This design was run with modified .lib files in place of the original ASAP7 PDK's. Gate delays, capacitances and power were changed (see the excerpt below), so these are not the results of the original ASAP7. The PDK's .lef, .gds and wire RC files are unchanged.

===== config.mk =====
export PLATFORM = asap7
export DESIGN_NAME = ctrl_decode
export DESIGN_NICKNAME = d
export VERILOG_FILES = /design/src/rtl/ctrl_decode.sv
export SDC_FILE = /design/constraint.sdc
export NUM_CORES = 1
export LEC_CHECK = 0
export BC_NLDM_LIB_FILES = /design/modified/asap7sc7p5t_AO_RVT_FF_nldm_211120.lib /design/modified/asap7sc7p5t_INVBUF_RVT_FF_nldm_220122.lib /design/modified/asap7sc7p5t_OA_RVT_FF_nldm_211120.lib /design/modified/asap7sc7p5t_SIMPLE_RVT_FF_nldm_211120.lib /design/modified/asap7sc7p5t_SEQ_RVT_FF_nldm_220123.lib
export BUFFER_PORTS_ARGS = -buffer_cell BUFx4_ASAP7_75t_R
export CORE_MARGIN = 1.2
export CORE_UTILIZATION = 32
export CORNER = BC
export DETAILED_ROUTE_END_ITERATION = 8
export HOLD_SLACK_MARGIN = 3.0
export PLACE_DENSITY_LB_ADDON = 0.1
export SKIP_CTS_REPAIR_TIMING = 1
export SLEW_MARGIN = 20
export SYNTH_ARGS = -nofsm -noshare
export SYNTH_HDL_FRONTEND = slang
export SYNTH_SLANG_ARGS = --single-unit

===== constraint.sdc =====
# times in ps, capacitances in fF
create_clock -name clk -period 240 [get_ports clk]
set_clock_uncertainty 15 [all_clocks]
set_input_delay 48 -clock clk [delete_from_list [all_inputs] [get_ports clk]]
set_output_delay 48 -clock clk [all_outputs]
set_load 10 [all_outputs]

===== src/rtl/ctrl_decode.sv =====
// Registered decoder for the addu/subu/jr/ori/lw/sw/beq/lui/j/jal subset.
// Produces one-hot instruction flags plus datapath controls aligned with ID/EX.
module ctrl_decode (
    input  logic       clk,
    input  logic       reset,
    input  logic       en,
    input  logic       flush,
    input  logic [5:0] Op,
    input  logic [5:0] Func,
    output logic       R,
    output logic       addu,
    output logic       subu,
    output logic       jr,
    output logic       ori,
    output logic       lw,
    output logic       sw,
    output logic       beq,
    output logic       lui,
    output logic       j,
    output logic       jal,
    output logic       undef,
    output logic [3:0] ALUOp,
    output logic [1:0] ALUSrc,
    output logic       RegWrite,
    output logic [1:0] WRSel,
    output logic [1:0] WDSel,
    output logic       MemWrite,
    output logic [1:0] NPCOp
);

    localparam logic [5:0] OP_RTYPE = 6'b000000;
    localparam logic [5:0] OP_ORI   = 6'b001101;
    localparam logic [5:0] OP_LW    = 6'b100011;
    localparam logic [5:0] OP_SW    = 6'b101011;
    localparam logic [5:0] OP_BEQ   = 6'b000100;
    localparam logic [5:0] OP_LUI   = 6'b001111;
    localparam logic [5:0] OP_J     = 6'b000010;
    localparam logic [5:0] OP_JAL   = 6'b000011;

    localparam logic [5:0] FN_ADDU  = 6'b100001;
    localparam logic [5:0] FN_SUBU  = 6'b100011;
    localparam logic [5:0] FN_JR    = 6'b001000;

    typedef struct packed {
        logic       r;
        logic       addu;
        logic       subu;
        logic       jr;
        logic       ori;
        logic       lw;
        logic       sw;
        logic       beq;
        logic       lui;
        logic       j;
        logic       jal;
        logic       undef;
        logic [3:0] alu_op;
        logic [1:0] alu_src;
        logic       reg_write;
        logic [1:0] wr_sel;
        logic [1:0] wd_sel;
        logic       mem_write;
        logic [1:0] npc_op;
    } ctrl_t;

    ctrl_t dec;
    ctrl_t ctrl_d;
    ctrl_t ctrl_q;

    always_comb begin
        dec   = '0;
        dec.r = (Op == OP_RTYPE);

        case (Op)
            OP_RTYPE: begin
                case (Func)
                    FN_ADDU: dec.addu  = 1'b1;
                    FN_SUBU: dec.subu  = 1'b1;
                    FN_JR:   dec.jr    = 1'b1;
                    default: dec.undef = 1'b1;
                endcase
            end
            OP_ORI:  dec.ori   = 1'b1;
            OP_LW:   dec.lw    = 1'b1;
            OP_SW:   dec.sw    = 1'b1;
            OP_BEQ:  dec.beq   = 1'b1;
            OP_LUI:  dec.lui   = 1'b1;
            OP_J:    dec.j     = 1'b1;
            OP_JAL:  dec.jal   = 1'b1;
            default: dec.undef = 1'b1;
        endcase

        // Derived controls come only from the flags, so undef leaves them all 0.
        if (dec.ori)
            dec.alu_op = 4'd1;
        else if (dec.addu || dec.lw || dec.sw)
            dec.alu_op = 4'd2;
        else if (dec.subu)
            dec.alu_op = 4'd3;
        else if (dec.lui)
            dec.alu_op = 4'd4;

        if (dec.ori || dec.lui)
            dec.alu_src = 2'd1;
        else if (dec.lw || dec.sw)
            dec.alu_src = 2'd2;

        dec.reg_write = dec.addu | dec.subu | dec.ori | dec.lw | dec.lui | dec.jal;

        if (dec.addu || dec.subu)
            dec.wr_sel = 2'd1;
        else if (dec.jal)
            dec.wr_sel = 2'd2;

        if (dec.lw)
            dec.wd_sel = 2'd1;
        else if (dec.jal)
            dec.wd_sel = 2'd2;

        dec.mem_write = dec.sw;

        if (dec.beq)
            dec.npc_op = 2'd1;
        else if (dec.j || dec.jal)
            dec.npc_op = 2'd2;
        else if (dec.jr)
            dec.npc_op = 2'd3;
    end

    always_comb begin
        ctrl_d = ctrl_q;
        if (flush)
            ctrl_d = '0;
        else if (en)
            ctrl_d = dec;
    end

    always_ff @(posedge clk) begin
        if (reset)
            ctrl_q <= '0;
        else
            ctrl_q <= ctrl_d;
    end

    assign R        = ctrl_q.r;
    assign addu     = ctrl_q.addu;
    assign subu     = ctrl_q.subu;
    assign jr       = ctrl_q.jr;
    assign ori      = ctrl_q.ori;
    assign lw       = ctrl_q.lw;
    assign sw       = ctrl_q.sw;
    assign beq      = ctrl_q.beq;
    assign lui      = ctrl_q.lui;
    assign j        = ctrl_q.j;
    assign jal      = ctrl_q.jal;
    assign undef    = ctrl_q.undef;
    assign ALUOp    = ctrl_q.alu_op;
    assign ALUSrc   = ctrl_q.alu_src;
    assign RegWrite = ctrl_q.reg_write;
    assign WRSel    = ctrl_q.wr_sel;
    assign WDSel    = ctrl_q.wd_sel;
    assign MemWrite = ctrl_q.mem_write;
    assign NPCOp    = ctrl_q.npc_op;

endmodule


===== asap7_excerpts/config.mk =====
# Some lines of asap7/config.mk
# The design's config.mk overrides what is set with ?=.
export DONT_USE_CELLS          = *x1p*_ASAP7* *xp*_ASAP7*
export DONT_USE_CELLS          += SDF* ICG*
export IO_PLACER_H             ?= M4
export IO_PLACER_V             ?= M5
export PLACE_DENSITY ?= 0.60
export MIN_ROUTING_LAYER       ?= M2
export MIN_CLK_ROUTING_LAYER   ?= M4
export MAX_ROUTING_LAYER       ?= M7

===== asap7_excerpts/tech.lef =====
# Some lines of asap7/lef/asap7_tech_1x_201209.lef
LAYER M1
  TYPE ROUTING ;
  DIRECTION VERTICAL ;
  PITCH 0.036 ;
  WIDTH 0.018 ;
END M1
LAYER M2
  TYPE ROUTING ;
  DIRECTION HORIZONTAL ;
  WIDTH 0.018 ;
  PITCH 0.045 0.036 ;
END M2
LAYER M3
  TYPE ROUTING ;
  DIRECTION VERTICAL ;
  PITCH 0.036 ;
  WIDTH 0.018 ;
END M3
LAYER M4
  TYPE ROUTING ;
  DIRECTION HORIZONTAL ;
  PITCH 0.048 ;
  WIDTH 0.024 ;
END M4
LAYER M5
  TYPE ROUTING ;
  DIRECTION VERTICAL ;
  PITCH 0.048 ;
  WIDTH 0.024 ;
END M5
LAYER M6
  TYPE ROUTING ;
  DIRECTION HORIZONTAL ;
  PITCH 0.064 ;
  WIDTH 0.032 ;
END M6
LAYER M7
  TYPE ROUTING ;
  DIRECTION VERTICAL ;
  PITCH 0.064 ;
  WIDTH 0.032 ;
  TYPE ROUTING ;
  DIRECTION VERTICAL ;
END M7
# Some lines of asap7/lef/asap7sc7p5t_28_R_1x_220121a.lef
SITE asap7sc7p5t
  CLASS CORE ;
  SIZE 0.054 BY 0.270 ;
END asap7sc7p5t

===== asap7_excerpts/setRC.tcl =====
# Some lines of asap7/setRC.tcl
# kohm/um and fF/um, for estimates until the routed wires are extracted.
set_layer_rc -layer M2 -resistance 4.62311E-02 -capacitance 1.84542E-01
set_layer_rc -layer M3 -resistance 3.63251E-02 -capacitance 1.53955E-01
set_layer_rc -layer M4 -resistance 2.03083E-02 -capacitance 1.89434E-01
set_layer_rc -layer M5 -resistance 1.93005E-02 -capacitance 1.71593E-01
set_layer_rc -layer M6 -resistance 1.18619E-02 -capacitance 1.76146E-01
set_layer_rc -layer M7 -resistance 1.25311E-02 -capacitance 1.47030E-01
set_wire_rc -signal -resistance 3.23151E-02 -capacitance 1.73323E-01
set_wire_rc -clock -resistance 5.13971E-02 -capacitance 1.44549E-01

===== asap7_excerpts/modified/cells.lib =====
/* modified .lib (not the original values) */
/* Excerpt of the modified library that the flow read. It holds, for a selection of cell families,
   the type with the most instances after synthesis of the first run. Some cells of the worst setup
   path after layout of the first run are included. Some of that path's arcs have their delay table,
   with only the index points near the path's slews and loads. Further tables are examples, with
   their first few index points only. Units and nominal conditions, the same in each file, are given
   once. Other cells, attributes and tables are omitted. */
/* /design/modified/asap7sc7p5t_AO_RVT_FF_nldm_211120.lib (modified) */
library (asap7sc7p5t_AO_RVT_FF_nldm_211120) {
  delay_model : table_lookup;
  capacitive_load_unit (1,ff);
  leakage_power_unit : "1pW";
  time_unit : "1ps";
  voltage_unit : "1V";
  input_threshold_pct_fall : 50;
  input_threshold_pct_rise : 50;
  nom_voltage : 0.77;
  output_threshold_pct_fall : 50;
  output_threshold_pct_rise : 50;
  slew_lower_threshold_pct_fall : 10;
  slew_lower_threshold_pct_rise : 10;
  slew_upper_threshold_pct_fall : 90;
  slew_upper_threshold_pct_rise : 90;
  lu_table_template (delay_template_7x7_x1) {
    variable_1 : input_net_transition;
    variable_2 : total_output_net_capacitance;
  }
  cell (AOI21x1_ASAP7_75t_R) {
    area : 0.11664;
    leakage_power () {
      value : 32.317;
    }
    pin (Y) {
      direction : output;
      function : "(!A1 * !B) + (!A2 * !B)";
      timing () {
        related_pin : "A1";
        timing_sense : negative_unate;
        timing_type : combinational;
        cell_rise (delay_template_7x7_x1) {
          index_1 ("5, 10, 20");
          index_2 ("0.36, 0.72, 1.44");
          values ( \
            "9.96679, 11.6973, 14.9945", \
            "11.5369, 13.4607, 16.8151", \
            "13.6852, 15.9003, 19.8551" \
          );
        }
      }
    }
    pin (A1) {
      direction : input;
      capacitance : 1.46295;
    }
    pin (A2) {
      direction : input;
      capacitance : 1.28593;
    }
    pin (B) {
      direction : input;
      capacitance : 1.46511;
    }
  }
}
/* /design/modified/asap7sc7p5t_INVBUF_RVT_FF_nldm_220122.lib (modified) */
library (asap7sc7p5t_INVBUF_RVT_FF_nldm_211120) {
  lu_table_template (delay_template_7x7_x1) {
    variable_1 : input_net_transition;
    variable_2 : total_output_net_capacitance;
  }
  power_lut_template (power_template_7x7_x1) {
    variable_1 : input_transition_time;
    variable_2 : total_output_net_capacitance;
  }
  cell (BUFx2_ASAP7_75t_R) {
    area : 0.0729;
    leakage_power () {
      value : 42.6195;
    }
    pin (Y) {
      direction : output;
      function : "A";
    }
    pin (A) {
      direction : input;
      capacitance : 0.582812;
    }
  }
  cell (BUFx4_ASAP7_75t_R) {
    area : 0.10206;
    pin (Y) {
      direction : output;
      function : "A";
      timing () {
        related_pin : "A";
        timing_sense : positive_unate;
        timing_type : combinational;
        cell_rise (delay_template_7x7_x1) {
          index_1 ("20, 40, 80");
          index_2 ("5.76, 11.52, 23.04");
          values ( \
            "25.7596, 30.3345, 38.6065", \
            "31.0855, 35.702, 43.9691", \
            "38.3654, 43.1099, 51.5277" \
          );
        }
      }
    }
    pin (A) {
      direction : input;
      capacitance : 0.587786;
    }
  }
  cell (INVx1_ASAP7_75t_R) {
    area : 0.04374;
    leakage_power () {
      value : 23.4837;
    }
    pin (Y) {
      direction : output;
      function : "!A";
      timing () {
        related_pin : "A";
        timing_sense : negative_unate;
        timing_type : combinational;
        cell_rise (delay_template_7x7_x1) {
          index_1 ("10, 20");
          index_2 ("1.44, 2.88, 5.76");
          values ( \
            "13.9481, 20.0152, 32.0986", \
            "18.3718, 25.5581, 37.6479" \
          );
        }
      }
      internal_power () {
        related_pin : "A";
        rise_power (power_template_7x7_x1) {
          index_1 ("5, 10, 20");
          index_2 ("0.72, 1.44, 2.88");
          values ( \
            "0.121769, 0.125411, 0.128399", \
            "0.117243, 0.119434, 0.121653", \
            "0.118824, 0.11968, 0.120395" \
          );
        }
      }
    }
    pin (A) {
      direction : input;
      capacitance : 0.629019;
    }
  }
}
/* /design/modified/asap7sc7p5t_OA_RVT_FF_nldm_211120.lib (modified) */
library (asap7sc7p5t_OA_RVT_FF_nldm_211120) {
  lu_table_template (delay_template_7x7_x1) {
    variable_1 : input_net_transition;
    variable_2 : total_output_net_capacitance;
  }
  power_lut_template (power_template_7x7_x1) {
    variable_1 : input_transition_time;
    variable_2 : total_output_net_capacitance;
  }
  cell (OA21x2_ASAP7_75t_R) {
    area : 0.10206;
    leakage_power () {
      value : 76.9554;
    }
    pin (Y) {
      direction : output;
      function : "(A1 * B) + (A2 * B)";
      timing () {
        related_pin : "A1";
        timing_sense : positive_unate;
        timing_type : combinational;
        cell_rise (delay_template_7x7_x1) {
          index_1 ("5, 10");
          index_2 ("1.44, 2.88, 5.76");
          values ( \
            "17.3581, 20.1666, 24.9774", \
            "18.9801, 21.7892, 26.5962" \
          );
        }
      }
      internal_power () {
        related_pin : "B";
        when : "(!A1 * A2)";
        rise_power (power_template_7x7_x1) {
          index_1 ("5, 10");
          index_2 ("1.44, 2.88");
          values ( \
            "0.207834, 0.217452", \
            "0.202186, 0.211166" \
          );
        }
      }
    }
    pin (A1) {
      direction : input;
      capacitance : 0.618357;
    }
    pin (A2) {
      direction : input;
      capacitance : 0.64849;
    }
    pin (B) {
      direction : input;
      capacitance : 0.636321;
    }
  }
}
/* /design/modified/asap7sc7p5t_SIMPLE_RVT_FF_nldm_211120.lib (modified) */
library (asap7sc7p5t_SIMPLE_RVT_FF_nldm_250407) {
  lu_table_template (delay_template_7x7) {
    variable_1 : input_net_transition;
    variable_2 : total_output_net_capacitance;
  }
  cell (AND3x1_ASAP7_75t_R) {
    area : 0.08748;
    cell_leakage_power : 41.2687;
    leakage_power () {
      value : 41.2687;
    }
    pin (Y) {
      direction : output;
      function : "(A * B * C)";
      timing () {
        related_pin : "A";
        timing_sense : positive_unate;
        timing_type : combinational;
        cell_rise (delay_template_7x7) {
          index_1 ("5, 10, 20");
          index_2 ("0.72, 1.44");
          values ( \
            "23.2499, 27.0286", \
            "25.1034, 28.8611", \
            "28.7776, 32.555" \
          );
        }
      }
    }
    pin (A) {
      direction : input;
      capacitance : 0.640256;
    }
    pin (B) {
      direction : input;
      capacitance : 0.600198;
    }
    pin (C) {
      direction : input;
      capacitance : 0.632509;
    }
  }
  cell (NAND2x1_ASAP7_75t_R) {
    area : 0.08748;
    cell_leakage_power : 34.3207;
    leakage_power () {
      value : 34.3207;
    }
    pin (Y) {
      direction : output;
      function : "(!A) + (!B)";
      timing () {
        related_pin : "A";
        timing_sense : negative_unate;
        timing_type : combinational;
        cell_rise (delay_template_7x7) {
          index_1 ("5, 10, 20");
          index_2 ("0.72, 1.44, 2.88");
          values ( \
            "10.3141, 12.9771, 18.1536", \
            "12.494, 15.1729, 20.3846", \
            "16.3514, 19.5389, 24.9561" \
          );
        }
      }
    }
    pin (A) {
      direction : input;
      capacitance : 1.15451;
    }
    pin (B) {
      direction : input;
      capacitance : 1.15619;
    }
  }
  cell (NOR2x1_ASAP7_75t_R) {
    area : 0.08748;
    cell_leakage_power : 20.6428;
    leakage_power () {
      value : 20.6428;
    }
    pin (Y) {
      direction : output;
      function : "(!A * !B)";
      timing () {
        related_pin : "A";
        timing_sense : negative_unate;
        timing_type : combinational;
        cell_rise (delay_template_7x7) {
          index_1 ("5, 10");
          index_2 ("0.72, 1.44, 2.88");
          values ( \
            "9.54156, 12.1981, 17.3939", \
            "11.2554, 13.9967, 19.2186" \
          );
        }
      }
    }
    pin (A) {
      direction : input;
      capacitance : 0.99139;
    }
    pin (B) {
      direction : input;
      capacitance : 1.00481;
    }
  }
  cell (OR2x2_ASAP7_75t_R) {
    area : 0.08748;
    cell_leakage_power : 42.7196;
    leakage_power () {
      value : 42.7196;
    }
    pin (Y) {
      direction : output;
      function : "(A) + (B)";
      timing () {
        related_pin : "A";
        timing_sense : positive_unate;
        timing_type : combinational;
        cell_rise (delay_template_7x7) {
          index_1 ("5, 10, 20");
          index_2 ("1.44, 2.88, 5.76");
          values ( \
            "15.4264, 17.9701, 22.4544", \
            "17.112, 19.6491, 24.1417", \
            "20.2888, 22.8258, 27.3065" \
          );
        }
      }
    }
    pin (A) {
      direction : input;
      capacitance : 0.574119;
    }
    pin (B) {
      direction : input;
      capacitance : 0.572042;
    }
  }
  cell (TIELOx1_ASAP7_75t_R) {
    area : 0.04374;
    cell_leakage_power : 0.712171;
    leakage_power () {
      value : 0.712171;
    }
    pin (L) {
      direction : output;
      function : "0";
    }
  }
}
/* /design/modified/asap7sc7p5t_SEQ_RVT_FF_nldm_220123.lib (modified) */
library (asap7sc7p5t_SEQ_RVT_FF_nldm_220123) {
  lu_table_template (delay_template_7x7) {
    variable_1 : input_net_transition;
    variable_2 : total_output_net_capacitance;
  }
  power_lut_template (passive_power_template_7x1) {
    variable_1 : input_transition_time;
  }
  cell (DFFHQNx1_ASAP7_75t_R) {
    area : 0.2916;
    leakage_power () {
      value : 84.3909;
    }
    pin (QN) {
      direction : output;
      function : "IQN";
      timing () {
        related_pin : "CLK";
        timing_sense : non_unate;
        timing_type : rising_edge;
        cell_fall (delay_template_7x7) {
          index_1 ("20, 40");
          index_2 ("0.72, 1.44");
          values ( \
            "38.6487, 42.4351", \
            "42.8168, 46.5916" \
          );
        }
      }
    }
    pin (CLK) {
      direction : input;
      capacitance : 0.490689;
      internal_power () {
        when : "(!D * !QN)";
        fall_power (passive_power_template_7x1) {
          index_1 ("5, 10, 20");
          values ( \
            "0.518256, 0.514073, 0.510349" \
          );
        }
      }
    }
    pin (D) {
      direction : input;
      capacitance : 0.584069;
    }
    ff (IQN,IQNN) {
      clocked_on : "CLK";
      next_state : "!D";
    }
  }
}

The following results are with the modified .lib, not the original.
Cells and area after synthesis of the first run, for the excerpt's cell types
{"cell_type": "INVx1", "count": 31, "total_area_um2": 1.356}
{"cell_type": "DFFHQNx1", "count": 20, "total_area_um2": 5.832}
{"cell_type": "NOR2x1", "count": 15, "total_area_um2": 1.312}
{"cell_type": "OA21x2", "count": 13, "total_area_um2": 1.327}
{"cell_type": "BUFx2", "count": 10, "total_area_um2": 0.729}
{"cell_type": "AND3x1", "count": 7, "total_area_um2": 0.612}
{"cell_type": "NAND2x1", "count": 5, "total_area_um2": 0.437}
{"cell_type": "OR2x2", "count": 4, "total_area_um2": 0.350}
{"cell_type": "AOI21x1", "count": 2, "total_area_um2": 0.233}
{"cell_type": "TIELOx1", "count": 1, "total_area_um2": 0.044}
{"cell_type": "other types (16)", "count": 29, "total_area_um2": 3.674}
{"cell_type": "all cells", "count": 137, "total_area_um2": 15.907}

Slew, load and delay along the final worst setup path of the first run
Loads are pin plus wire capacitance. Wire resistance can move a delay away from a plain table lookup.
{"block": "layout_path_start", "path_type": "register to output", "launch_clock_arrival_ps": 35.5}
{"cell_type": "DFFHQNx1", "arc": "CLK to QN", "edge_in_out": "rise to fall", "input_wire_delay_ps": 0.0, "in_slew_ps": 28.2, "fanout": 1, "output_load_fF": 0.70, "arc_delay_ps": 40.2, "out_arrival_ps": 75.8}
{"cell_type": "INVx1", "arc": "A to Y", "edge_in_out": "fall to rise", "input_wire_delay_ps": 0.1, "in_slew_ps": 13.3, "fanout": 4, "output_load_fF": 2.58, "arc_delay_ps": 20.4, "out_arrival_ps": 96.3}
{"cell_type": "BUFx4", "arc": "A to Y", "edge_in_out": "rise to rise", "input_wire_delay_ps": 0.1, "in_slew_ps": 29.6, "fanout": 1, "output_load_fF": 10.17, "arc_delay_ps": 31.4, "out_arrival_ps": 127.8}
{"block": "layout_path_end", "arrival_time_ps": 128.7, "required_ps": 177.0, "slack_ps": 48.3}

The following results are with the modified .lib, not the original.
==> flow_results.xml, run 1 <==
<?xml version="1.0" encoding="UTF-8"?>
<metrics>
  <group name="sta">
    <metric name="fin_crit" unit="ps">191.7</metric>
    <metric name="final.setup.worst_slack" unit="ps">48.33</metric>
    <metric name="total_negative_setup_slack" unit="ps">0</metric>
    <metric name="worstMarginPinSlew" unit="ps">73.99</metric>
    <metric name="fin_crit_sh" unit="%">79.86</metric>
    <metric name="timing.slew.headroom" unit="%">76.88</metric>
    <metric name="timing_hold_violations_final" unit="">0</metric>
    <metric name="setup_viol" unit="">0</metric>
    <metric name="max_slew_violation_count" unit="">0</metric>
    <metric name="hold_worst_slack" unit="ps">24.34</metric>
    <metric name="grt_setup_unrepaired" unit="">false</metric>
    <metric name="timing.fmax" unit="MHz">5217</metric>
  </group>
  <group name="floorplan">
    <metric name="die_boundary_width" unit="µm">9.450</metric>
    <metric name="die_height" unit="µm">9.450</metric>
    <metric name="placementRows" unit="">25</metric>
    <metric name="dieArea" unit="µm²">89.30</metric>
    <metric name="start_util" unit="%">33.83</metric>
    <metric name="design.core.area" unit="µm²">47.02</metric>
    <metric name="top_level_pins" unit="">42</metric>
  </group>
  <group name="yosys">
    <metric name="commonest_cells_post_synth" unit="">INVx1_ASAP7_75t_R (31), DFFHQNx1_ASAP7_75t_R (20), NOR2x1_ASAP7_75t_R (15)</metric>
    <metric name="synth-adder-area-share" unit="%">0</metric>
    <metric name="synth_compound_gate_area_share" unit="%">18.61</metric>
    <metric name="synth-seq-area-share" unit="%">36.66</metric>
    <metric name="synthesis.area_per_instance" unit="µm²">0.1161</metric>
    <metric name="yosysUniqueCellTypes" unit="">26</metric>
    <metric name="post-synth-top-count-cell" unit="">INVx1_ASAP7_75t_R</metric>
    <metric name="synthDominantAreaCellType" unit="">DFFHQNx1_ASAP7_75t_R</metric>
    <metric name="dominant_combinational_cell_family_by_area_after_synthesis" unit="">simple AND/OR/NAND/NOR gates</metric>
    <metric name="synth.top_cells.by_area" unit="">DFFHQNx1_ASAP7_75t_R (37%), INVx1_ASAP7_75t_R (8.5%), OA21x2_ASAP7_75t_R (8.3%)</metric>
    <metric name="mappedNetlistArea" unit="µm²">15.91</metric>
    <metric name="ys_ff_latch" unit="">20</metric>
    <metric name="synthXorXnorAreaFrac" unit="%">0</metric>
    <metric name="yosysWarnings" unit="">1</metric>
    <metric name="synth-simple-area-share" unit="%">30.43</metric>
    <metric name="most_used_flip_flop_cell_after_synthesis" unit="">DFFHQNx1_ASAP7_75t_R</metric>
    <metric name="synth_top_cell_area_share" unit="%">36.66</metric>
    <metric name="post_synth_inst_count" unit="">137</metric>
    <metric name="synth-async-reset-ratio" unit="%">0</metric>
    <metric name="syn_nets" unit="">153</metric>
  </group>
  <group name="critical_path">
    <metric name="timing.critical_path.arrival" unit="ps">129</metric>
    <metric name="critPathMaxFanout" unit="">4</metric>
    <metric name="worst_setup_path_category" unit="">reg -&gt; out</metric>
    <metric name="timing.critical_path.to_type" unit="">primary output</metric>
    <metric name="worst-endpoint-required" unit="ps">177</metric>
    <metric name="crit_path_start_kind" unit="">register</metric>
  </group>
  <group name="cells_and_area">
    <metric name="post_layout_nets" unit="">191</metric>
    <metric name="post_route_core_utilization" unit="%">45.12</metric>
    <metric name="layoutNonFillerInstCount" unit="">224</metric>
    <metric name="antennaDiodeCount" unit="">0</metric>
    <metric name="syn_to_final_growth" unit="%">33.36</metric>
    <metric name="final_design_area_no_fill" unit="µm²">21.21</metric>
    <metric name="final_layout_size_suffix_gt1_share" unit="%">45.40</metric>
    <metric name="fillers" unit="">251</metric>
  </group>
  <group name="run_status">
    <metric name="outcome" unit="">finished, final reports clean</metric>
  </group>
  <group name="placed_design">
    <metric name="postPlaceCellArea" unit="µm²">20.92</metric>
    <metric name="gp_routability_congestion" unit="">0.4872</metric>
    <metric name="i_o_buffers" unit="">40</metric>
    <metric name="placed_cells_incl_taps" unit="">220</metric>
    <metric name="place_hpwl" unit="µm">285</metric>
    <metric name="dp_worst_setup_slack" unit="ps">12.29</metric>
  </group>
  <group name="power_and_ir_drop">
    <metric name="power" unit="mW">0.1986</metric>
    <metric name="vdd_ir_drop_max" unit="mV">2.188</metric>
    <metric name="p_leak" unit="nW">7.216</metric>
    <metric name="power_density" unit="nW/µm²">9362</metric>
  </group>
  <group name="worst_hold_path">
    <metric name="hp-class" unit="">in -&gt; reg</metric>
  </group>
  <group name="route">
    <metric name="drtIter0Drc" unit="">10</metric>
    <metric name="detail_route.wl_per_cell" unit="µm">1.513</metric>
    <metric name="routed-via-count" unit="">1218</metric>
    <metric name="drtPass1Iterations" unit="">3</metric>
    <metric name="wirelength" unit="µm">339</metric>
    <metric name="post_drt_via_cell_ratio" unit="">5.438</metric>
    <metric name="ant_nets" unit="">0</metric>
    <metric name="post-route-drc-count" unit="">0</metric>
  </group>
  <group name="grt">
    <metric name="gr-usage-all-layers" unit="%">4.925</metric>
    <metric name="grt_first_pass_wirelength" unit="µm">567</metric>
    <metric name="globalRouteOverflowTotal" unit="">0</metric>
    <metric name="first_global_vias" unit="">1249</metric>
    <metric name="grt_max_degree" unit="">17</metric>
  </group>
  <group name="clock_tree">
    <metric name="tritoncts" unit="">built</metric>
    <metric name="cts-root-to-sink-buffers" unit="">2</metric>
    <metric name="cts.reportedPaths.clkPinSlew" unit="ps">28</metric>
    <metric name="numClockSinks" unit="">20</metric>
    <metric name="clkLatencyLatePin" unit="ps">34</metric>
    <metric name="ctsHtreeMaxLevel" unit="">1</metric>
    <metric name="cts_inserted_buffers" unit="">3</metric>
    <metric name="clock_tree.root_cell" unit="">BUFx2_ASAP7_75t_R</metric>
  </group>
  <group name="run">
    <metric name="drv_cap" unit="">0</metric>
  </group>
</metrics>
-- sequential cells by signal, indices dropped and copies added, names as in the netlist, 2 cells and up --
signal	cells
ALUSrc	2
NPCOp	2
WRSel	2
ALUOp	3
-- worst paths after layout --
| check | cells after the start | startpoint | endpoint | slack (ps) |
|---|---|---|---|---|
| hold / removal | 3 | Func[1] | addu | 24 |
| hold reg to reg | 1 | RegWrite | RegWrite | 40 |
| setup / recovery | 2 | WRSel[1] | WRSel[1] | 48 |
| setup reg to reg | 3 | undef | undef | 113 |
-- logic make-up after synthesis --
logic type | count (synthesis)
other cells | 1
compound gates | 25
flops | 20
simple gates | 49
buf+inv | 42
-- worst max-delay path: stages (launching register included) --
cell	delay, ps
DFFHQNx1_ASAP7_75t_R	40
INVx1_ASAP7_75t_R	20
BUFx4_ASAP7_75t_R	31
-- final cells by class --
type / count / area (µm²) / share of cell area (%)
Clock buffer: 3 / 0.2187 / 1.031
Clock inverter: 1 / 0.07290 / 0.3436
Inverter: 31 / 1.356 / 6.392
Multi-Input combinational cell: 74 / 7.800 / 36.77
Sequential cell: 20 / 5.832 / 27.49
Tap cell: 50 / 1.458 / 6.873
Tie cell: 1 / 0.04374 / 0.2062
Timing Repair Buffer: 44 / 4.432 / 20.89
-- layout by cell type (no fill, tap or decap), types with 3 or more instances in the layout --
cell type / n
BUFx4_ASAP7_75t_R: 40
INVx1_ASAP7_75t_R: 31
DFFHQNx1_ASAP7_75t_R: 20
NOR2x1_ASAP7_75t_R: 15
OA21x2_ASAP7_75t_R: 13
AND3x1_ASAP7_75t_R: 7
NAND2x1_ASAP7_75t_R: 5
OR2x2_ASAP7_75t_R: 4
OA211x2_ASAP7_75t_R: 4
BUFx3_ASAP7_75t_R: 4
AND2x2_ASAP7_75t_R: 3
OR4x1_ASAP7_75t_R: 3
OR5x1_ASAP7_75t_R: 3
BUFx2_ASAP7_75t_R: 3
-- layer usage --
layer	global-route usage (%)	up-vias	wire, µm
M1	-	513	-
M2	10.41	621	141
M3	9.342	61	150
M4	2.483	23	30
M5	1.817	0	17
M6	0	0	0
M7	0	-	0
-- report_power, final --
part | internal (mW) | switching (mW) | leakage [nW] | total [mW]
registers | 0.0899 | 0.000770 | 1.84 | 0.0907
logic | 0.0190 | 0.0282 | 5.27 | 0.0472
clock network | 0.0195 | 0.0412 | 0.0992 | 0.0607
No activity file was read; power rests on OpenSTA's default activity.
==> inputs of run 2 (changes only) <==
==> constraint.sdc (replaced) <==
# times in ps, capacitances in fF
create_clock -name clk -period 200 [get_ports clk]
set_clock_uncertainty 15 [all_clocks]
set_input_delay 40 -clock clk [delete_from_list [all_inputs] [get_ports clk]]
set_output_delay 40 -clock clk [all_outputs]
set_load 10 [all_outputs]
The following results are with the modified .lib, not the original.
==> flow_results.xml, run 2 (synthesis gave the netlist of run 1 again) <==
<?xml version="1.0" encoding="UTF-8"?>
<metrics>
  <group name="placed_design">
    <metric name="dp_worst_setup_slack" unit="ps">-16.10</metric>
    <metric name="place_hpwl" unit="µm">297.2</metric>
    <metric name="i_o_buffers" unit="">40</metric>
    <metric name="gp_routability_congestion" unit="">0.4930</metric>
    <metric name="placed_cells_incl_taps" unit="">231</metric>
  </group>
  <group name="route">
    <metric name="drtIter0Drc" unit="">18</metric>
    <metric name="detail_route.wl_per_cell" unit="µm">1.502</metric>
    <metric name="routed-via-count" unit="">1259</metric>
    <metric name="wirelength" unit="µm">353</metric>
    <metric name="post_drt_via_cell_ratio" unit="">5.357</metric>
    <metric name="drtPass1Iterations" unit="">3</metric>
    <metric name="ant_nets" unit="">0</metric>
    <metric name="post-route-drc-count" unit="">0</metric>
  </group>
  <group name="cells_and_area">
    <metric name="post_layout_nets" unit="">202</metric>
    <metric name="antennaDiodeCount" unit="">0</metric>
    <metric name="leading_cell_type_in_the_layout_fill_and_taps_excluded" unit="">BUFx4_ASAP7_75t_R</metric>
    <metric name="layoutNonFillerInstCount" unit="">235</metric>
    <metric name="flip_flop_count_of_the_largest_register_all_copies_and_words_added" unit="">3</metric>
    <metric name="mostFrequentLayoutCells" unit="">BUFx4_ASAP7_75t_R (40), INVx1_ASAP7_75t_R (31), DFFHQNx1_ASAP7_75t_R (20)</metric>
    <metric name="fillers" unit="">273</metric>
    <metric name="final_layout_size_suffix_gt1_share" unit="%">48.65</metric>
    <metric name="syn_to_final_growth" unit="%">40.79</metric>
  </group>
  <group name="worst_hold_path">
    <metric name="hp-class" unit="">in -&gt; reg</metric>
    <metric name="holdCritStartpoint" unit="">Func[1]</metric>
    <metric name="holdPathEnd" unit="">addu</metric>
    <metric name="timing.hold.worst_path_depth" unit="">3</metric>
  </group>
  <group name="clock_tree">
    <metric name="clock_tree.root_cell" unit="">BUFx2_ASAP7_75t_R</metric>
    <metric name="cts.reportedPaths.clkPinSlew" unit="ps">27</metric>
    <metric name="numClockSinks" unit="">20</metric>
    <metric name="tritoncts" unit="">built</metric>
    <metric name="cts_inserted_buffers" unit="">3</metric>
    <metric name="ctsHtreeMaxLevel" unit="">1</metric>
    <metric name="cts-root-to-sink-buffers" unit="">2</metric>
    <metric name="clkLatencyLatePin" unit="ps">34</metric>
  </group>
  <group name="critical_path">
    <metric name="worst_setup_path_category" unit="">reg -&gt; out</metric>
    <metric name="critPathMaxFanout" unit="">4</metric>
    <metric name="r2r.worst_path.cells" unit="">3</metric>
    <metric name="worst-endpoint-required" unit="ps">145</metric>
    <metric name="timing.critical_path.to_type" unit="">primary output</metric>
    <metric name="reg2reg_setup_slack" unit="ps">73</metric>
    <metric name="r2r-end" unit="">ALUSrc[1]</metric>
    <metric name="worst_r2r_startpoint" unit="">ALUSrc[1]</metric>
    <metric name="timing.critical_path.arrival" unit="ps">129</metric>
    <metric name="crit_path_start_kind" unit="">register</metric>
  </group>
  <group name="sta">
    <metric name="total_negative_setup_slack" unit="ps">0</metric>
    <metric name="timing_hold_violations_final" unit="">0</metric>
    <metric name="setup_viol" unit="">0</metric>
    <metric name="worstMarginPinSlew" unit="ps">59.43</metric>
    <metric name="grt_setup_unrepaired" unit="">false</metric>
    <metric name="final.setup.worst_slack" unit="ps">16.21</metric>
    <metric name="fin_crit" unit="ps">183.8</metric>
    <metric name="fin_crit_sh" unit="%">91.90</metric>
    <metric name="timing.slew.headroom" unit="%">81.43</metric>
    <metric name="timing.fmax" unit="MHz">5441</metric>
    <metric name="max_slew_violation_count" unit="">0</metric>
  </group>
  <group name="floorplan">
    <metric name="die_boundary_width" unit="µm">9.450</metric>
    <metric name="design.core.area" unit="µm²">47.02</metric>
    <metric name="die_height" unit="µm">9.450</metric>
    <metric name="placementRows" unit="">25</metric>
    <metric name="start_util" unit="%">33.83</metric>
    <metric name="dieArea" unit="µm²">89.30</metric>
    <metric name="top_level_pins" unit="">42</metric>
  </group>
  <group name="run_status">
    <metric name="outcome" unit="">finished, final reports clean</metric>
  </group>
  <group name="power_and_ir_drop">
    <metric name="cellInternalPower" unit="mW">0.1801</metric>
    <metric name="share_clk_of_total_power" unit="%">34.8</metric>
    <metric name="sequentialPowerShare" unit="%">41.2</metric>
    <metric name="vdd_ir_drop_max" unit="mV">2.386</metric>
    <metric name="share_comb_of_total_power" unit="%">24.0</metric>
    <metric name="p_leak" unit="nW">7.741</metric>
    <metric name="p_sw_share" unit="%">31.79</metric>
    <metric name="netsw" unit="mW">0.08393</metric>
    <metric name="power_density" unit="nW/µm²">11790</metric>
  </group>
  <group name="grt">
    <metric name="globalRouteOverflowTotal" unit="">0</metric>
    <metric name="gr-usage-all-layers" unit="%">5.030</metric>
    <metric name="first_global_vias" unit="">1315</metric>
    <metric name="grt_max_degree" unit="">28</metric>
    <metric name="grt_first_pass_wirelength" unit="µm">576</metric>
  </group>
  <group name="run">
    <metric name="drv_cap" unit="">0</metric>
  </group>
</metrics>
[run 2: through the flow]
| stage | hold WS, ps | area [µm²] | power (mW) | util, % |
|---|---|---|---|---|
| after floorplan | 35.88 | 15.91 | 0.1487 | - |
| after global placement | 39.15 | 22.00 | 0.1762 | 46.79 |
| after detailed placement | 37.78 | 22.00 | 0.1766 | 46.79 |
| after CTS | 18.91 | 22.39 | 0.2650 | 47.63 |
| after global routing | 18.48 | 22.39 | 0.2723 | 47.63 |
| final | 18.51 | 22.39 | 0.2640 | 47.63 |
[run 2: cell type report]
class / instances / area, µm² / area share [%]
timing repair buffer: 55 / 5.511 / 24.61
tap: 50 / 1.458 / 6.510
sequential: 20 / 5.832 / 26.04
inverter: 31 / 1.356 / 6.055
multi-input combinational: 74 / 7.800 / 34.83
tie: 1 / 0.04374 / 0.1953
clock buffer: 4 / 0.3937 / 1.758
[run 2: worst max-delay path by stage]
stage,from,to,slack [ps],depth (start not counted)
2_1_floorplan,Op[0],ALUOp[0],1,5
3_3_place_gp,Op[2],ALUSrc[1],-13,5
3_5_place_dp,Op[2],ALUSrc[1],-16,5
4_1_cts,WRSel[1],WRSel[1],16,2
5_1_grt,WRSel[1],WRSel[1],10,2
6_report,WRSel[1],WRSel[1],16,2
[run 2: per-layer routing]
| metal | global-route usage (%) | wire, µm | vias to the layer above | part of all wire [%] |
|---|---|---|---|---|
| M4 | 2.391 | 31 | 21 | 8.8 |
| M5 | 1.913 | 17 | 0 | 4.8 |
| M2 | 10.34 | 140 | 640 | 40 |
| M6 | 0 | 0 | 0 | 0 |
| M7 | 0 | 0 | - | 0 |
| M1 | - | - | 535 | - |
| M3 | 9.873 | 164 | 63 | 46 |
[run 2: worst max-delay path, stage by stage, from the launching register on]
cell	delay (ps)
DFFHQNx1_ASAP7_75t_R	40
INVx1_ASAP7_75t_R	21
BUFx4_ASAP7_75t_R	32
[run 2: power groups by stage]
stage               Sequential (mW)  Combinational, mW  Clock [mW]
global route                  0.109             0.0661      0.0972
finish                        0.109             0.0633      0.0919
floorplan                     0.113             0.0356           0
detailed placement            0.113             0.0635           0
global placement              0.113             0.0631           0
CTS                           0.109             0.0636      0.0926
==> inputs of run 3 (changes only) <==
--- a/config.mk
+++ b/config.mk
@@ -5,6 +5,8 @@
 export SDC_FILE = /design/constraint.sdc
 export NUM_CORES = 1
 export LEC_CHECK = 0
+export ABC_AREA = 1
+export ABC_CLOCK_PERIOD_IN_PS = 200
 export BC_NLDM_LIB_FILES = /design/modified/asap7sc7p5t_AO_RVT_FF_nldm_211120.lib /design/modified/asap7sc7p5t_INVBUF_RVT_FF_nldm_220122.lib /design/modified/asap7sc7p5t_OA_RVT_FF_nldm_211120.lib /design/modified/asap7sc7p5t_SIMPLE_RVT_FF_nldm_211120.lib /design/modified/asap7sc7p5t_SEQ_RVT_FF_nldm_220123.lib
 export BUFFER_PORTS_ARGS = -buffer_cell BUFx4_ASAP7_75t_R
 export CORE_MARGIN = 1.2
@@ -12,6 +14,7 @@
 export CORNER = BC
 export DETAILED_ROUTE_END_ITERATION = 8
 export HOLD_SLACK_MARGIN = 3.0
+export MAX_ROUTING_LAYER = M5
 export PLACE_DENSITY_LB_ADDON = 0.1
 export SKIP_CTS_REPAIR_TIMING = 1
 export SLEW_MARGIN = 20
The following results are with the modified .lib, not the original.
==> flow_results.xml, run 3 <==
<?xml version="1.0" encoding="UTF-8"?>
<metrics>
  <group name="run_status">
    <metric name="outcome" unit="">finished, final reports clean</metric>
  </group>
  <group name="power_and_ir_drop">
    <metric name="p_sw_share" unit="%">36.26</metric>
    <metric name="sequentialPowerShare" unit="%">43.2</metric>
    <metric name="netsw" unit="mW">0.09118</metric>
    <metric name="vdd_ir_drop_max" unit="mV">2.374</metric>
    <metric name="share_clk_of_total_power" unit="%">29.1</metric>
    <metric name="cellInternalPower" unit="mW">0.1603</metric>
    <metric name="p_leak" unit="nW">8.120</metric>
    <metric name="power_density" unit="nW/µm²">10510</metric>
    <metric name="share_comb_of_total_power" unit="%">27.8</metric>
  </group>
  <group name="floorplan">
    <metric name="start_util" unit="%">33.23</metric>
    <metric name="placementRows" unit="">27</metric>
    <metric name="design.core.area" unit="µm²">53.93</metric>
    <metric name="top_level_pins" unit="">42</metric>
    <metric name="die_height" unit="µm">9.883</metric>
    <metric name="die_boundary_width" unit="µm">9.883</metric>
    <metric name="dieArea" unit="µm²">97.67</metric>
  </group>
  <group name="cells_and_area">
    <metric name="mostFrequentLayoutCells" unit="">BUFx4_ASAP7_75t_R (40), INVx1_ASAP7_75t_R (32), DFFHQNx1_ASAP7_75t_R (20)</metric>
    <metric name="post_layout_nets" unit="">221</metric>
    <metric name="final_design_area_no_fill" unit="µm²">23.93</metric>
    <metric name="leading_cell_type_in_the_layout_fill_and_taps_excluded" unit="">BUFx4_ASAP7_75t_R</metric>
    <metric name="antennaDiodeCount" unit="">0</metric>
    <metric name="layoutNonFillerInstCount" unit="">258</metric>
    <metric name="final_layout_size_suffix_gt1_share" unit="%">43.14</metric>
    <metric name="flip_flop_count_of_the_largest_register_all_copies_and_words_added" unit="">3</metric>
    <metric name="syn_to_final_growth" unit="%">33.52</metric>
    <metric name="fillers" unit="">305</metric>
  </group>
  <group name="route">
    <metric name="post-route-drc-count" unit="">0</metric>
    <metric name="drtPass1Iterations" unit="">2</metric>
    <metric name="ant_nets" unit="">0</metric>
    <metric name="routed-via-count" unit="">1326</metric>
    <metric name="wirelength" unit="µm">352</metric>
    <metric name="detail_route.wl_per_cell" unit="µm">1.364</metric>
    <metric name="drtIter0Drc" unit="">30</metric>
    <metric name="post_drt_via_cell_ratio" unit="">5.140</metric>
  </group>
  <group name="yosys">
    <metric name="commonest_cells_post_synth" unit="">INVx1_ASAP7_75t_R (32), DFFHQNx1_ASAP7_75t_R (20), OAI21x1_ASAP7_75t_R (17)</metric>
    <metric name="yosysUniqueCellTypes" unit="">26</metric>
    <metric name="syn_nets" unit="">176</metric>
    <metric name="ys_ff_latch" unit="">20</metric>
    <metric name="yosysWarnings" unit="">1</metric>
    <metric name="synth.top_cells.by_area" unit="">DFFHQNx1_ASAP7_75t_R (33%), OAI21x1_ASAP7_75t_R (11%), INVx1_ASAP7_75t_R (7.8%)</metric>
    <metric name="post_synth_inst_count" unit="">160</metric>
    <metric name="synthDominantAreaCellType" unit="">DFFHQNx1_ASAP7_75t_R</metric>
    <metric name="synth_top_cell_area_share" unit="%">32.55</metric>
    <metric name="synthesis.area_per_instance" unit="µm²">0.1120</metric>
    <metric name="post-synth-top-count-cell" unit="">INVx1_ASAP7_75t_R</metric>
    <metric name="most_used_flip_flop_cell_after_synthesis" unit="">DFFHQNx1_ASAP7_75t_R</metric>
    <metric name="synth-async-reset-ratio" unit="%">0</metric>
    <metric name="mappedNetlistArea" unit="µm²">17.92</metric>
    <metric name="synth-seq-area-share" unit="%">32.55</metric>
  </group>
  <group name="clock_tree">
    <metric name="cts.reportedPaths.clkPinSlew" unit="ps">27</metric>
    <metric name="clkLatencyLatePin" unit="ps">35</metric>
    <metric name="clock_tree.root_cell" unit="">BUFx2_ASAP7_75t_R</metric>
    <metric name="numClockSinks" unit="">20</metric>
    <metric name="cts-root-to-sink-buffers" unit="">2</metric>
    <metric name="cts_inserted_buffers" unit="">3</metric>
    <metric name="ctsHtreeMaxLevel" unit="">1</metric>
    <metric name="tritoncts" unit="">built</metric>
  </group>
  <group name="grt">
    <metric name="grt_max_degree" unit="">23</metric>
    <metric name="grt_first_pass_wirelength" unit="µm">594</metric>
    <metric name="gr-usage-all-layers" unit="%">6.065</metric>
    <metric name="first_global_vias" unit="">1416</metric>
    <metric name="globalRouteOverflowTotal" unit="">0</metric>
  </group>
  <group name="sta">
    <metric name="timing.fmax" unit="MHz">5392</metric>
    <metric name="max_slew_violation_count" unit="">0</metric>
    <metric name="fin_crit_sh" unit="%">92.73</metric>
    <metric name="grt_setup_unrepaired" unit="">false</metric>
    <metric name="timing.slew.headroom" unit="%">83.89</metric>
    <metric name="fin_crit" unit="ps">185.5</metric>
    <metric name="setup_viol" unit="">0</metric>
    <metric name="timing_hold_violations_final" unit="">0</metric>
    <metric name="worstMarginPinSlew" unit="ps">51.54</metric>
  </group>
  <group name="placed_design">
    <metric name="place_hpwl" unit="µm">299.1</metric>
    <metric name="i_o_buffers" unit="">40</metric>
    <metric name="placed_cells_incl_taps" unit="">254</metric>
    <metric name="gp_routability_congestion" unit="">0.5392</metric>
    <metric name="postPlaceCellArea" unit="µm²">23.63</metric>
  </group>
  <group name="worst_hold_path">
    <metric name="hp-class" unit="">in -&gt; reg</metric>
  </group>
  <group name="critical_path">
    <metric name="timing.critical_path.arrival" unit="ps">130</metric>
    <metric name="worst_setup_path_category" unit="">reg -&gt; out</metric>
    <metric name="crit_path_start_kind" unit="">register</metric>
    <metric name="worst-endpoint-required" unit="ps">145</metric>
    <metric name="critPathMaxFanout" unit="">2</metric>
    <metric name="timing.critical_path.to_type" unit="">primary output</metric>
  </group>
  <group name="run">
    <metric name="drv_cap" unit="">0</metric>
  </group>
</metrics>
[run 3: cell count changes after synthesis, sizes merged, moves of 4 or more]
cell / previous run / this run
NOR3: 0 / 4
AND3: 7 / 2
OAI21: 1 / 17
NAND2: 5 / 11
INV: 31 / 44
OAI22: 0 / 4
OA21: 13 / 6
[run 3: area by class of cell]
cell class | count | area (µm²) | area share (%)
timing repair buffer | 52 | 5.190 | 21.69
clock inverter | 1 | 0.07290 | 0.3047
sequential | 20 | 5.832 | 24.38
tie | 1 | 0.04374 | 0.1828
tap | 54 | 1.575 | 6.581
clock buffer | 3 | 0.2187 | 0.9141
inverter | 44 | 2.172 | 9.080
multi-input combinational | 83 | 8.821 | 36.87
[run 3: metal layers]
metal  vias up  GRT usage, %  wire, µm
M1         564             -         -
M2         677         9.589       147
M3          59         9.028       157
M4          26         1.604        21
M5           0         2.606        25
M6           0             -         0
M7           -             -         0
[run 3: logic make-up (layout without fill, tap and decap cells)]
group | after synthesis | count (layout) | synth area share, %
buffers and inverters | 56 | 100 | 17.98
AO/OA/AOI/OAI | 32 | 32 | 20.34
AND/OR/NAND/NOR | 51 | 51 | 28.89
other | 1 | 1 | 0.2441
flip-flops | 20 | 20 | 32.55
[run 3: critical path, cell delays in order (launching register included)]
cell and delay (ps):
DFFHQNx1_ASAP7_75t_R 46, INVx1_ASAP7_75t_R 18, BUFx4_ASAP7_75t_R 29
[run 3: final timing paths]
kind | start | to | slack (ps) | depth (start not counted)
min | Op[1] | ALUOp[0] | 32 | 5
max | ALUOp[2] | lui | 15 | 2
max reg2reg | WDSel[0] | WDSel[0] | 65 | 3
min reg2reg | ALUOp[0] | ALUOp[0] | 42 | 3
[run 3: power groups by stage]
stage	Clock [mW]	Combinational (mW)	Sequential, mW
floorplan	0	0.0459	0.113
global placement	0	0.0701	0.113
detailed placement	0	0.0703	0.113
CTS	0.0748	0.0704	0.109
global route	0.0790	0.0727	0.109
finish	0.0731	0.0698	0.109
[run 3: metrics by stage]
stage               util [%]  power (mW)  hold WS [ps]  setup WS (ps)  setup TNS (ps)
finish                 44.36      0.2515         32.39          14.53               0
global placement       43.82      0.1829         41.08         -10.28          -68.12
floorplan                  -      0.1587         39.14         0.8842               0
CTS                    44.36      0.2539         31.65          12.72               0
detailed placement     43.82      0.1832         41.04         -12.59          -76.64
global route           44.36      0.2605         32.38          7.259               0
